==> config.mk <==
export PLATFORM = asap7
export DESIGN_NAME = hazard_scheduler_flat
export DESIGN_NICKNAME = d
export VERILOG_FILES = /design/src/rtl/hazard_scheduler_if.sv /design/src/rtl/hazard_scheduler.sv /design/src/flat_wrapper.sv
export SDC_FILE = /design/constraint.sdc
export NUM_CORES = 1
export LEC_CHECK = 0
export BUFFER_PORTS_ARGS = -buffer_cell BUFx4_ASAP7_75t_R
export CORE_UTILIZATION = 30
export CORNER = TC
export CTS_CLUSTER_SIZE = 28
export DETAILED_ROUTE_END_ITERATION = 10
export GPL_ROUTABILITY_DRIVEN = 0
export PLACE_DENSITY_LB_ADDON = 0.2
export REMOVE_ABC_BUFFERS = 1
export SYNTH_ARGS = -nofsm -noshare
export SYNTH_HDL_FRONTEND = slang
export SYNTH_SLANG_ARGS = --single-unit
export TNS_END_PERCENT = 30
==> constraint.sdc <==
# times in ps, capacitances in fF
create_clock -name clk -period 460 [get_ports clk]
set_clock_uncertainty 20 [all_clocks]
set_input_delay 46 -clock clk [delete_from_list [all_inputs] [get_ports clk]]
set_output_delay 46 -clock clk [all_outputs]
set_load 3 [all_outputs]
==> src/rtl/hazard_scheduler_if.sv <==
// ID-stage to hazard_scheduler bus: decoded operands in; stall, flush, forward selects and stall count out.
// master = ID stage side, slave = scheduler side.
interface hazard_scheduler_if #(
  parameter int unsigned CNT_W = 16
);
  logic             id_valid;
  logic [2:0]       id_op1;
  logic [2:0]       id_op2;
  logic             id_uses_op2;
  logic             id_rf_we;
  logic [2:0]       id_dest;
  logic             id_is_load;
  logic             redirect;
  logic             stall_o;
  logic             flush_o;
  logic [1:0]       fwd1_sel_o;
  logic [1:0]       fwd2_sel_o;
  logic [CNT_W-1:0] stall_cnt_o;

  modport master (
    output id_valid, id_op1, id_op2, id_uses_op2, id_rf_we, id_dest, id_is_load, redirect,
    input  stall_o, flush_o, fwd1_sel_o, fwd2_sel_o, stall_cnt_o
  );

  modport slave (
    input  id_valid, id_op1, id_op2, id_uses_op2, id_rf_we, id_dest, id_is_load, redirect,
    output stall_o, flush_o, fwd1_sel_o, fwd2_sel_o, stall_cnt_o
  );
endinterface

==> src/rtl/hazard_scheduler.sv <==
// Issue sequencer for the 5-stage pipe: RAW scoreboard stall, redirect flush FSM, saturating stall counter.
// Optional macro HAZARD_SCHEDULER_FORWARD_EN: stall only on load-use and drive forward selects.
module hazard_scheduler #(
  parameter int unsigned DEPTH        = 3,
  parameter int unsigned FLUSH_CYCLES = 2,
  parameter int unsigned CNT_W        = 16
) (
  input  logic               clk,
  input  logic               rst,
  hazard_scheduler_if.slave  bus
);

  localparam int unsigned REG_W  = 3;
  localparam int unsigned FCNT_W = 3;
`ifdef HAZARD_SCHEDULER_FORWARD_EN
  localparam int unsigned FWD_N  = (DEPTH < 3) ? DEPTH : 3;
`endif

  typedef enum logic [0:0] {IDLE = 1'b0, FLUSH = 1'b1} state_t;

  state_t              state_q, state_d;
  logic [FCNT_W-1:0]   fcnt_q, fcnt_d;
  logic [DEPTH-1:0]    sb_valid;
  logic [REG_W-1:0]    sb_dest [DEPTH];
`ifdef HAZARD_SCHEDULER_FORWARD_EN
  logic [DEPTH-1:0]    sb_load;
`endif
  logic [DEPTH-1:0]    match1, match2;
  logic                stall_c;
  logic                flush;
  logic                issue;
  logic [1:0]          fwd1_c, fwd2_c;
  logic [CNT_W-1:0]    cnt_q;

  assign flush = (state_q == FLUSH);
  assign issue = bus.id_valid & ~stall_c & ~flush;

  // Source-vs-in-flight compare; register 0 never matches.
  always_comb begin
    match1 = '0;
    match2 = '0;
    for (int k = 0; k < int'(DEPTH); k++) begin
      match1[k] = (bus.id_op1 != '0) && sb_valid[k] && (sb_dest[k] == bus.id_op1);
      match2[k] = bus.id_uses_op2 && (bus.id_op2 != '0) && sb_valid[k] && (sb_dest[k] == bus.id_op2);
    end
  end

`ifdef HAZARD_SCHEDULER_FORWARD_EN
  // Only a load in EX cannot be forwarded; otherwise pick the youngest producer.
  always_comb begin
    stall_c = bus.id_valid & ~flush & sb_valid[0] & sb_load[0] & (match1[0] | match2[0]);
    fwd1_c  = 2'd0;
    fwd2_c  = 2'd0;
    if (bus.id_valid && !flush && !stall_c) begin
      for (int k = int'(FWD_N) - 1; k >= 0; k--) begin
        if (match1[k]) fwd1_c = 2'(k + 1);
        if (match2[k]) fwd2_c = 2'(k + 1);
      end
    end
  end
`else
  always_comb begin
    stall_c = bus.id_valid & ~flush & ((|match1) | (|match2));
    fwd1_c  = 2'd0;
    fwd2_c  = 2'd0;
  end
`endif

  assign bus.stall_o    = stall_c;
  assign bus.flush_o    = flush;
  assign bus.fwd1_sel_o = fwd1_c;
  assign bus.fwd2_sel_o = fwd2_c;
  assign bus.stall_cnt_o = cnt_q;

  // Scoreboard shift: EX entry takes the issuing instruction or a bubble.
  always_ff @(posedge clk or negedge rst) begin
    if (!rst) begin
      sb_valid <= '0;
      for (int k = 0; k < int'(DEPTH); k++) sb_dest[k] <= '0;
`ifdef HAZARD_SCHEDULER_FORWARD_EN
      sb_load  <= '0;
`endif
    end else begin
      sb_valid[0] <= issue & bus.id_rf_we & (bus.id_dest != '0);
      sb_dest[0]  <= bus.id_dest;
`ifdef HAZARD_SCHEDULER_FORWARD_EN
      sb_load[0]  <= bus.id_is_load;
`endif
      for (int k = 1; k < int'(DEPTH); k++) begin
        sb_valid[k] <= sb_valid[k-1];
        sb_dest[k]  <= sb_dest[k-1];
`ifdef HAZARD_SCHEDULER_FORWARD_EN
        sb_load[k]  <= sb_load[k-1];
`endif
      end
    end
  end

  always_ff @(posedge clk or negedge rst) begin
    if (!rst) begin
      state_q <= IDLE;
      fcnt_q  <= '0;
    end else begin
      state_q <= state_d;
      fcnt_q  <= fcnt_d;
    end
  end

  // A redirect always (re)arms the full flush window.
  always_comb begin
    state_d = state_q;
    fcnt_d  = fcnt_q;
    case (state_q)
      IDLE: begin
        if (bus.redirect) begin
          state_d = FLUSH;
          fcnt_d  = FCNT_W'(FLUSH_CYCLES);
        end
      end
      FLUSH: begin
        if (bus.redirect) begin
          fcnt_d = FCNT_W'(FLUSH_CYCLES);
        end else if (fcnt_q == FCNT_W'(1)) begin
          state_d = IDLE;
          fcnt_d  = '0;
        end else begin
          fcnt_d = fcnt_q - 1'b1;
        end
      end
      default: begin
        state_d = IDLE;
        fcnt_d  = '0;
      end
    endcase
  end

  always_ff @(posedge clk or negedge rst) begin
    if (!rst) begin
      cnt_q <= '0;
    end else if (stall_c && (cnt_q != '1)) begin
      cnt_q <= cnt_q + 1'b1;
    end
  end

endmodule
==> src/flat_wrapper.sv <==
// flat-port wrapper written by rule: the top's interface ports become plain ports
module hazard_scheduler_flat 
#(
  parameter int unsigned DEPTH        = 3,
  parameter int unsigned FLUSH_CYCLES = 2,
  parameter int unsigned CNT_W        = 16
)
  (clk, rst, bus_id_valid, bus_id_op1, bus_id_op2, bus_id_uses_op2, bus_id_rf_we, bus_id_dest, bus_id_is_load, bus_redirect, bus_stall_o, bus_flush_o, bus_fwd1_sel_o, bus_fwd2_sel_o, bus_stall_cnt_o);
  hazard_scheduler_if #(.CNT_W(CNT_W)) bus_i ();
  input  logic clk;
  input  logic rst;
  input wire logic [$bits(bus_i.id_valid)-1:0] bus_id_valid;
  input wire logic [$bits(bus_i.id_op1)-1:0] bus_id_op1;
  input wire logic [$bits(bus_i.id_op2)-1:0] bus_id_op2;
  input wire logic [$bits(bus_i.id_uses_op2)-1:0] bus_id_uses_op2;
  input wire logic [$bits(bus_i.id_rf_we)-1:0] bus_id_rf_we;
  input wire logic [$bits(bus_i.id_dest)-1:0] bus_id_dest;
  input wire logic [$bits(bus_i.id_is_load)-1:0] bus_id_is_load;
  input wire logic [$bits(bus_i.redirect)-1:0] bus_redirect;
  output wire logic [$bits(bus_i.stall_o)-1:0] bus_stall_o;
  output wire logic [$bits(bus_i.flush_o)-1:0] bus_flush_o;
  output wire logic [$bits(bus_i.fwd1_sel_o)-1:0] bus_fwd1_sel_o;
  output wire logic [$bits(bus_i.fwd2_sel_o)-1:0] bus_fwd2_sel_o;
  output wire logic [$bits(bus_i.stall_cnt_o)-1:0] bus_stall_cnt_o;
  assign bus_i.id_valid = bus_id_valid;
  assign bus_i.id_op1 = bus_id_op1;
  assign bus_i.id_op2 = bus_id_op2;
  assign bus_i.id_uses_op2 = bus_id_uses_op2;
  assign bus_i.id_rf_we = bus_id_rf_we;
  assign bus_i.id_dest = bus_id_dest;
  assign bus_i.id_is_load = bus_id_is_load;
  assign bus_i.redirect = bus_redirect;
  assign bus_stall_o = bus_i.stall_o;
  assign bus_flush_o = bus_i.flush_o;
  assign bus_fwd1_sel_o = bus_i.fwd1_sel_o;
  assign bus_fwd2_sel_o = bus_i.fwd2_sel_o;
  assign bus_stall_cnt_o = bus_i.stall_cnt_o;
  hazard_scheduler #(.DEPTH(DEPTH), .FLUSH_CYCLES(FLUSH_CYCLES), .CNT_W(CNT_W)) u_core (.clk(clk), .rst(rst), .bus(bus_i));
endmodule
; Word-level counts from Yosys, hierarchy flattened
; Index checks and enable logic that the tools add are counted.
[classes]
muxes = 8
addsub = 2
n_bitwise = 9
eq_ne = 9
n_reduce_logical = 19
[ops]
columns = operator, n
row1 = $eq A3 B3 Y1, 6
row2 = $add A16 B1 Y16 const B, 1
row3 = $ne A16 B16 Y1 const B, 1
row4 = $logic_and A1 B1 Y1, 14
row5 = $mux W3, 3
row6 = $reduce_bool A3 Y1, 3
row7 = $and A1 B1 Y1, 6
row8 = $pmux W3 S2, 1
row9 = $reduce_or A3 Y1, 2
row10 = $eq A3 B1 Y1 const B, 1
row11 = $mux W1, 3
row12 = $sub A3 B1 Y3 const B, 1
row13 = $ne A2 B2 Y1 const B, 1
row14 = $not A1 Y1, 2
row15 = $pmux W1 S2, 1
row16 = $or A1 B1 Y1, 1
[totals]
inputBits = 16
reg_bits = 32

; Longest topological paths before layout
; Gate-level depths: netlist of the first run.
[logic_depth]
word_depth = 12
depth_mapped = 8
mapped_depth_nobuf = 6

; Least setup slack after synthesis of the first run
; No wires, ideal clock.
[synth_path]
path_type = reg2reg
start = register u_core.cnt_q[1], in the netlist u_core.bus.stall_cnt_o[1]
end = register u_core.cnt_q[3], in the netlist u_core.bus.stall_cnt_o[3]
path_slack_ps = 112.6
t_arrival_ps = 299.3
stages_incl_launch_ff = 9
setup_time_ps = 28.1
required_ps = 411.9
path_cell_list = DFFASRHQNx1 -> OR4x1 -> OR4x1 -> BUFx3 -> NOR3x1 -> AO211x2 -> BUFx6f -> OR4x1 -> XNOR2x1
[synth_between]
elab_chain_cells = 2
word_cells_on_any_way = 3
cone_classes = 1 x add/sub / 1 x eq/ne / 1 x reduce/logical
[synth_lines]
columns = item, line
row1 = start: declaration, hazard_scheduler.sv:33  ; logic [CNT_W-1:0] cnt_q;
row2 = start signal: assignment, hazard_scheduler.sv:141  ; cnt_q <= cnt_q + 1'b1;
row3 = branches (longest 2 deep; another with $add A16 B1 Y16), n/a
; Parallel ways; which one is timed is not known.
; A chain may end at the register's enable or synchronous reset.

; Final worst setup path of the first run
[layout_path]
start = register u_core.sb_dest[8] in the netlist's numbering
end = output bus_stall_o
[layout_between]
elab_chain_cells = 5
word_cells_on_any_way = 8
cone_classes = 2 x eq/ne / 2 x bitwise / 4 x reduce/logical
[layout_lines]
columns = item, line
row1 = start: declaration, hazard_scheduler.sv:24  ; logic [REG_W-1:0] sb_dest [DEPTH];
row2 = start signal: indexed assignment, hazard_scheduler.sv:91  ; sb_dest[k] <= sb_dest[k-1];
row3 = $eq A3 B3 Y1 (on tied branches), "hazard_scheduler.sv:43, hazard_scheduler.sv:44"
row4 = $logic_and A1 B1 Y1 (on tied branches), "hazard_scheduler.sv:43, hazard_scheduler.sv:44"
row5 = $reduce_or A3 Y1, hazard_scheduler.sv:63  ; stall_c = bus.id_valid & ~flush & ((|match1) | (|match2));
row6 = $or A1 B1 Y1 (*), hazard_scheduler.sv:63
row7 = $and A1 B1 Y1 (*), hazard_scheduler.sv:63
row8 = end: declaration, flat_wrapper.sv:20  ; output wire logic [$bits(bus_i.stall_o)-1:0] bus_stall_o;
; Every way passes the cells marked *; elsewhere a longest branch is shown, timed or not.

==> reports/metrics.yaml, run 1 <==
via_count: 1503
wl_microns: 403
grtUsagem4: 0.0177
synth_top_area_share: 0.492
seq_power_share: 0.447
cp_top_family: "flip-flops"
syn_to_final_growth_pct: 30.6
nets: 245
die-area_sq_um: 122
synth_area_leader_cell: "DFFASRHQNx1"
rrSetupSlack_ps: 85
p_per_area_mw_per_mm2: 4570
power_leakage_nw: 24.3
worst-path-max-fanout: 3
cp_num_buf_inv: 2
reg2reg_to: "u_core.bus.stall_cnt_o[10]"
grt_pass1_vias: 1531
critical_path.startpoint_type: "flip-flop"
r2r_start: "u_core.bus.stall_cnt_o[1]"
p_comb_frac: 0.195
crit_required_ps: 394
dp_hpwl_microns: 308
cts_max_level: 2
final_cell_mix: "BUFx4, DFFASRHQNx1, TIEHIx1, INVx1, XNOR2x2"
async_flop_share: 1.00
clock.fmax_ghz: 2.64
fin_tns_setup_ps: 0
outcome: "finished, final reports clean"
clockBufferDepth: 2
pin_count: 38
fp-row-count: 33
start_util: 0.307
firstDrtPassIters: 2
slowest_stage: "DFFASRHQNx1"
diodes: 0
coreArea_sq_um: 80.4
post-route-min-period_ps: 378
io_buffers: 32
ant_nets: 0
cts.reportedPaths.clkPinSlew_ps: 33
tightest_slew_ps: 141
cp_num_cells: 6
slew-limit-headroom: 0.560
m2_usage: 0.0925
fp.dieH_microns: 11.1
finalCritPeriodShare: 0.822
wire_per_inst_microns: 1.36
p_int_mw: 0.101
grt-busiest-layer: "M2"
yosys_warnings: 1
numCtsBuffers: 5
setup_viol: 0
drv_slew: 0
worstSetupEndpoint: "bus_stall_o"
gr-total-overflow: 0
die_width_microns: 11.1
synth-seq-cells: 32
cts_tree: "built"
hold_viol: 0
cpPeakStageDelay_ps: 73
switching_share: 0.314
p_switching_mw: 0.0462
finalPower_mw: 0.147
cp_cell_sequence: "XNOR2x2 -> OR4x1 -> AO32x1 -> AO21x1 -> INVx1 -> BUFx4"
synth.avg_cell_area_sq_um: 0.161
power_frac_clock: 0.358
hold_start: "bus_id_rf_we"
grt_pass1_wl_microns: 670
grt_max_degree: 33
cp-end-kind: "output port"
syn_inst: 153
worstRegToRegCells: 6
crit_arrival_ps: 312
drt_iter0_markers: 3
yosys-top-cells-area: "DFFASRHQNx1, XNOR2x2, XNOR2x1, INVx1, OR4x1"
hold_class: "in -> reg"
viasPerCell: 5.08
cp-startpoint: "u_core.sb_dest[8]"
track_usage: 0.0437
use_m3: 0.0844
clkSinkCount: 32
ys.flop_type: "DFFASRHQNx1"
cts_root_buffer: "BUFx2"
max_cap_viol_count: 0
rsz0062_at_grt: "no"
postCtsSetupRepairBufs: 0
ys_seq_area_frac: 0.492
layout-drive-gt1-share: 0.387
drcViolationCount: 0
synth_area_sq_um: 24.7
ir_drop_mv: 1.26
path_class: "reg -> out"
clkLatencyLatePin_ps: 53
yosysUniqueCellTypes: 27
[power by group through the flow]
stage               logic (mW)  clock network [mW]  registers (mW)
detailed placement      0.0275                   0          0.0679
CTS                     0.0289              0.0540          0.0658
floorplan               0.0196                   0          0.0674
finish                  0.0287              0.0526          0.0658
global route            0.0303              0.0573          0.0661
global placement        0.0276                   0          0.0678
[timing repair]
action | CTS | global route
hold buffers | 9 | 0
gates resized for setup | 0 | 0
endpoints found under the hold margin | 37 | 0
endpoints found under the setup margin | 0 | 0
[area by class of cell]
class	instances	area, sq um
inverter	29	1.27
clock buffer	6	0.569
timing repair buffer	41	3.92
tap	66	1.92
sequential	32	12.1
tie	36	1.57
multi-input combinational	84	10.6
fill	417	48.2
clock inverter	2	0.160
[per-layer routing]
layer  wire, microns  share of wire  vias to the layer above
M7                 0              0                        -
M6                 0              0                        0
M5                19          0.047                        0
M4                27          0.067                       23
M3               191           0.47                       66
M2               165           0.41                      829
M1                 -              -                      585
[kinds of logic (layout without fill, tap and decap cells)]
kind of cell | Yosys count | after routing | synth area share
XOR/XNOR | 31 | 31 | 0.207
flip-flops | 32 | 32 | 0.492
AND/OR/NAND/NOR | 42 | 42 | 0.166
buffers and inverters | 35 | 78 | 0.0727
other | 2 | 36 | 0.00355
AO/OA/AOI/OAI | 11 | 11 | 0.0591
[Yosys cell counts (all sizes together) (2+ instances only)]
cell	count
OR3	10
BUF	6
NAND2	3
AND3	3
DFFASRHQN	32
OR2	2
AND2	6
OR4	14
INV	29
OA21	2
OAI21	5
XNOR2	31
[metrics by stage]
step           cell area (sq um)  setup slack (ps)  utilization  hold WS (ps)  std cells
3_5_place_dp                30.8              90.9        0.383          36.8        279
6_report                    32.2              81.8        0.401          6.90        296
5_1_grt                     32.2              69.6        0.401          1.08        296
4_1_cts                     32.2              79.4        0.401          4.65        296
3_3_place_gp                30.8              91.8        0.383          36.4        279
2_1_floorplan               25.6               112            -          4.84        181
[worst min-delay path: cells and delay by family]
kind | cells | cell delay [ps]
buffers and inverters | 1 | 22
AND/OR/NAND/NOR | 2 | 31
[state kept, by name, indices dropped and copies added (netlist names)]
register                flops
u_core.sb_dest              9
u_core.sb_valid             3
u_core.bus.stall_cnt_o     16
u_core.fcnt_q               3
u_core.bus.flush_o          1
[worst min path at each step]
stage,end,slack (ps),depth (start not counted)
4_1_cts,u_core.sb_valid[0],5,3
3_5_place_dp,u_core.sb_valid[2],37,1
2_1_floorplan,u_core.bus.flush_o,5,0
5_1_grt,u_core.sb_valid[0],1,3
3_3_place_gp,u_core.sb_valid[2],36,1
6_report,u_core.sb_valid[0],7,3
No activity file was read; power rests on OpenSTA's default activity.
==> inputs of run 2 (changes only) <==
- clock period: 460 -> 370 ps (I/O delays scaled with it)
==> reports/metrics.yaml, run 2 (synthesized netlist as in run 1, its figures left out) <==
finalCritPeriodShare: 0.962
dp_hpwl_microns: 310
via_count: 1541
gr-total-overflow: 0
cts_max_level: 2
grt_pass1_wl_microns: 655
max_cap_viol_count: 0
largest_register_ffs: 16
tightest_slew_ps: 146
fp-row-count: 33
rrSetupSlack_ps: 14
hold_class: "in -> reg"
final_core_util: 0.410
cp-end-kind: "flip-flop"
fp.dieH_microns: 11.1
clockBufferDepth: 2
worstRegToRegCells: 7
path_class: "reg -> reg"
firstDrtPassIters: 3
clock.fmax_ghz: 2.81
numCtsBuffers: 5
pin_count: 38
drt_iter0_markers: 23
cts_root_buffer: "BUFx2"
rsz0062_at_grt: "no"
multiInputGateArea_sq_um: 10.7
track_usage: 0.0426
cts_tree: "built"
clkSinkCount: 32
syn_to_final_growth_pct: 33.5
start_util: 0.307
cts.reportedPaths.clkPinSlew_ps: 30
io_buffers: 32
hold_ws_ps: 5.44
drcViolationCount: 0
die_width_microns: 11.1
setup_viol: 0
worst-path-max-fanout: 14
post-route-min-period_ps: 356
p_per_area_mw_per_mm2: 5430
viasPerCell: 5.07
ir_drop_mv: 1.39
final_cell_area_sq_um: 32.9
place_area_sq_um: 31.2
outcome: "finished, final reports clean"
final_cell_mix: "DFFASRHQNx1, TIEHIx1, BUFx4, INVx1, XNOR2x2"
nets: 254
wire_per_inst_microns: 1.31
critical_path.startpoint_type: "flip-flop"
die-area_sq_um: 122
ant_nets: 0
coreArea_sq_um: 80.4
crit_arrival_ps: 370
diodes: 0
drv_slew: 0
regArea_sq_um: 12.1
clkLatencyLatePin_ps: 50
wl_microns: 399
grt_pass1_vias: 1519
hold_viol: 0
layout-drive-gt1-share: 0.416
nFillCells: 412
hold_depth: 3
slew-limit-headroom: 0.544
power_leakage_nw: 25.9
grt_max_degree: 33
crit_required_ps: 384
fin_tns_setup_ps: 0
==> run 2: cell count changes in the layout (fill, tap and decap cells not counted), sizes merged <==
cell	previous run	this run
INV	31	29
BUF	47	57
==> run 2: worst paths after layout <==
kind,from,end
setup reg to reg,u_core.sb_dest[4],u_core.bus.stall_cnt_o[10]
hold reg to reg,u_core.sb_valid[0],u_core.sb_valid[1]
setup / recovery,u_core.sb_dest[4],u_core.bus.stall_cnt_o[10]
max in group asynchronous,rst,u_core.bus.flush_o
hold / removal,bus_id_dest[1],u_core.sb_dest[7]
min in group asynchronous,rst,u_core.bus.stall_cnt_o[2]
==> run 2: repair_timing <==
item / CTS / global route
hold buffers: 11 / 1
resized for setup: 0 / 4
setup buffers: 0 / 2
endpoints found under the hold margin: 39 / 1
setup endpoints to repair: 0 / 1
==> run 2: per-stage QoR <==
step	power, mW	setup slack (ps)	instances
after floorplan	0.108	21.7	181
after global placement	0.119	22.7	283
after detailed placement	0.119	22.3	283
after CTS	0.181	0.716	301
after global routing	0.186	0.966	304
final	0.179	13.9	304
==> run 2: layout make-up <==
type / count / share of cell area
multi-input cells: 84 / 0.324
repair buffers: 50 / 0.143
tie cells: 36 / 0.0478
clock buffers: 7 / 0.0195
well taps: 66 / 0.0585
inverters: 29 / 0.0390
flip-flops and latches: 32 / 0.368
==> run 2: report_power, final <==
| group | switching, mW | internal, mW |
|---|---|---|
| Clock | 0.0325 | 0.0277 |
| Sequential | 0.00454 | 0.0771 |
| Combinational | 0.0151 | 0.0218 |
==> run 2: worst max-delay path, stage by stage (launching register included) <==
cell and delay [ps]:
DFFASRHQNx1 70, BUFx3 24, XNOR2x2 33, OR4x1 40
AO31x2 24, AO211x2 44, OR5x1 53, XNOR2x2 30
==> run 2: per-layer routing <==
layer / global-route usage / routed length, microns
M2: 0.0888 / 153
M3: 0.0824 / 187
M4: 0.0187 / 34
M5: 0.0201 / 24
M6: 0 / 0
M7: 0 / 0
==> inputs of run 3 (changes only) <==
- CORE_UTILIZATION: 30 -> 34
==> reports/metrics.yaml, run 3 (synthesized netlist as in run 1, its figures left out) <==
outcome: "finished, final reports clean"
gr-total-overflow: 0
worstRegToRegCells: 6
die-area_sq_um: 111
fin_tns_setup_ps: 0
slew-limit-headroom: 0.564
postCtsSetupRepairBufs: 0
grt_pass1_vias: 1551
wire_per_inst_microns: 1.39
cts_root_buffer: "BUFx2"
largest_register_ffs: 16
tightest_slew_ps: 139
firstDrtPassIters: 3
grt_pass1_wl_microns: 698
final_cell_mix: "DFFASRHQNx1, TIEHIx1, BUFx4, INVx1, XNOR2x2"
slowest_stage: "DFFASRHQNx1"
drt_iter0_markers: 30
setup_viol: 0
rsz0062_at_grt: "no"
power_frac_clock: 0.369
finalCritPeriodShare: 0.973
nFillCells: 390
power_leakage_nw: 25.7
dp_hpwl_microns: 314
switching_share: 0.299
cts.reportedPaths.clkPinSlew_ps: 32
worst-path-max-fanout: 3
viasPerCell: 5.26
critical_path.startpoint_type: "flip-flop"
wl_microns: 414
clockBufferDepth: 2
ir_drop_mv: 1.68
via_count: 1566
hold_viol: 0
cp-end-kind: "output port"
p_int_mw: 0.131
clkSinkCount: 32
diodes: 0
fp-row-count: 31
hold_class: "in -> reg"
drv_slew: 0
clkLatencyLatePin_ps: 51
p_comb_frac: 0.196
ant_nets: 0
fp.dieH_microns: 10.5
nets: 251
numCtsBuffers: 5
p_per_area_mw_per_mm2: 5730
cts_tree: "built"
crit_required_ps: 313
pin_count: 38
cts_max_level: 2
cp_cell_sequence: "XNOR2x2 -> OR4x1 -> AO32x1 -> AO21x2 -> INVx2 -> BUFx6f"
crit_arrival_ps: 303
grt_max_degree: 33
drcViolationCount: 0
layout-drive-gt1-share: 0.411
max_cap_viol_count: 0
fin_cells: 298
post-route-min-period_ps: 360
clock.fmax_ghz: 2.78
placedCellCount: 279
pre_cts_ws_ps: 21.0
track_usage: 0.0500
start_util: 0.347
seq_power_share: 0.436
die_width_microns: 10.5
finalWorstSetupSlack_ps: 10.0
coreArea_sq_um: 71.0
io_buffers: 32
p_switching_mw: 0.0559
syn_to_final_growth_pct: 32.6
path_class: "reg -> out"
hold_depth: 4
cpPeakStageDelay_ps: 73
-- run 3: cell types whose count changed in the layout (fill, tap and decap cells not counted) --
cell	change
BUFx8	+2
INVx3	+1
BUFx3	-2
BUFx10	-1
BUFx2	-2
-- run 3: timing repair --
item	in CTS	in global routing
hold buffers	11	0
setup endpoints to repair	0	1
hold endpoints to repair	39	0
gates resized for setup	0	4
-- run 3: final cells by class --
cell class              instances  area (sq um)  area share
tie cells                      36          1.57      0.0481
flip-flops and latches         32          12.1       0.371
well taps                      62          1.81      0.0553
inverters                      29          1.28      0.0392
repair buffers                 47          4.46       0.136
multi-input cells              84          10.7       0.326
clock buffers                   7         0.714      0.0218
clock inverters                 1        0.0729     0.00223
-- run 3: per-layer routing --
metal | track usage | wire length (microns)
M7 | 0 | 0
M6 | 0 | 0
M5 | 0.0210 | 21
M4 | 0.0239 | 28
M3 | 0.0941 | 193
M2 | 0.107 | 171
-- run 3: final timing paths --
check	start	endpoint	slack, ps
min in group asynchronous	rst	u_core.fcnt_q[0]	22
worst min register to register	u_core.sb_valid[1]	u_core.sb_valid[2]	30
worst max register to register	u_core.sb_dest[3]	u_core.bus.stall_cnt_o[10]	12
worst min-delay path	bus_id_uses_op2	u_core.sb_valid[0]	6
worst max-delay path	u_core.sb_dest[3]	bus_stall_o	10
max in group asynchronous	rst	u_core.bus.stall_cnt_o[3]	274
-- run 3: power groups by stage --
stage / logic [mW] / registers, mW / clock network [mW]
2_1_floorplan: 0.0244 / 0.0838 / 0
3_3_place_gp: 0.0348 / 0.0841 / 0
3_5_place_dp: 0.0347 / 0.0841 / 0
4_1_cts: 0.0368 / 0.0817 / 0.0702
5_1_grt: 0.0386 / 0.0820 / 0.0734
6_report: 0.0366 / 0.0816 / 0.0691
-- run 3: stage by stage --
| stage | hold WS, ps | cell area [sq um] | util | total power, mW |
|---|---|---|---|---|
| 2_1_floorplan | -4.16 | 25.6 | - | 0.108 |
| 3_3_place_gp | 30.4 | 31.0 | 0.437 | 0.119 |
| 3_5_place_dp | 30.4 | 31.0 | 0.437 | 0.119 |
| 6_report | 5.97 | 32.7 | 0.461 | 0.187 |
| 4_1_cts | 4.06 | 32.6 | 0.460 | 0.189 |
| 5_1_grt | 2.99 | 32.7 | 0.461 | 0.194 |
-- run 3: worst max-delay path: cells and delay by family (launching register included) --
family          cells  cell delay, ps
compound gates      2              74
flops               1              73
simple gates        1              37
buf+inv             2              27
xor+xnor            1              40
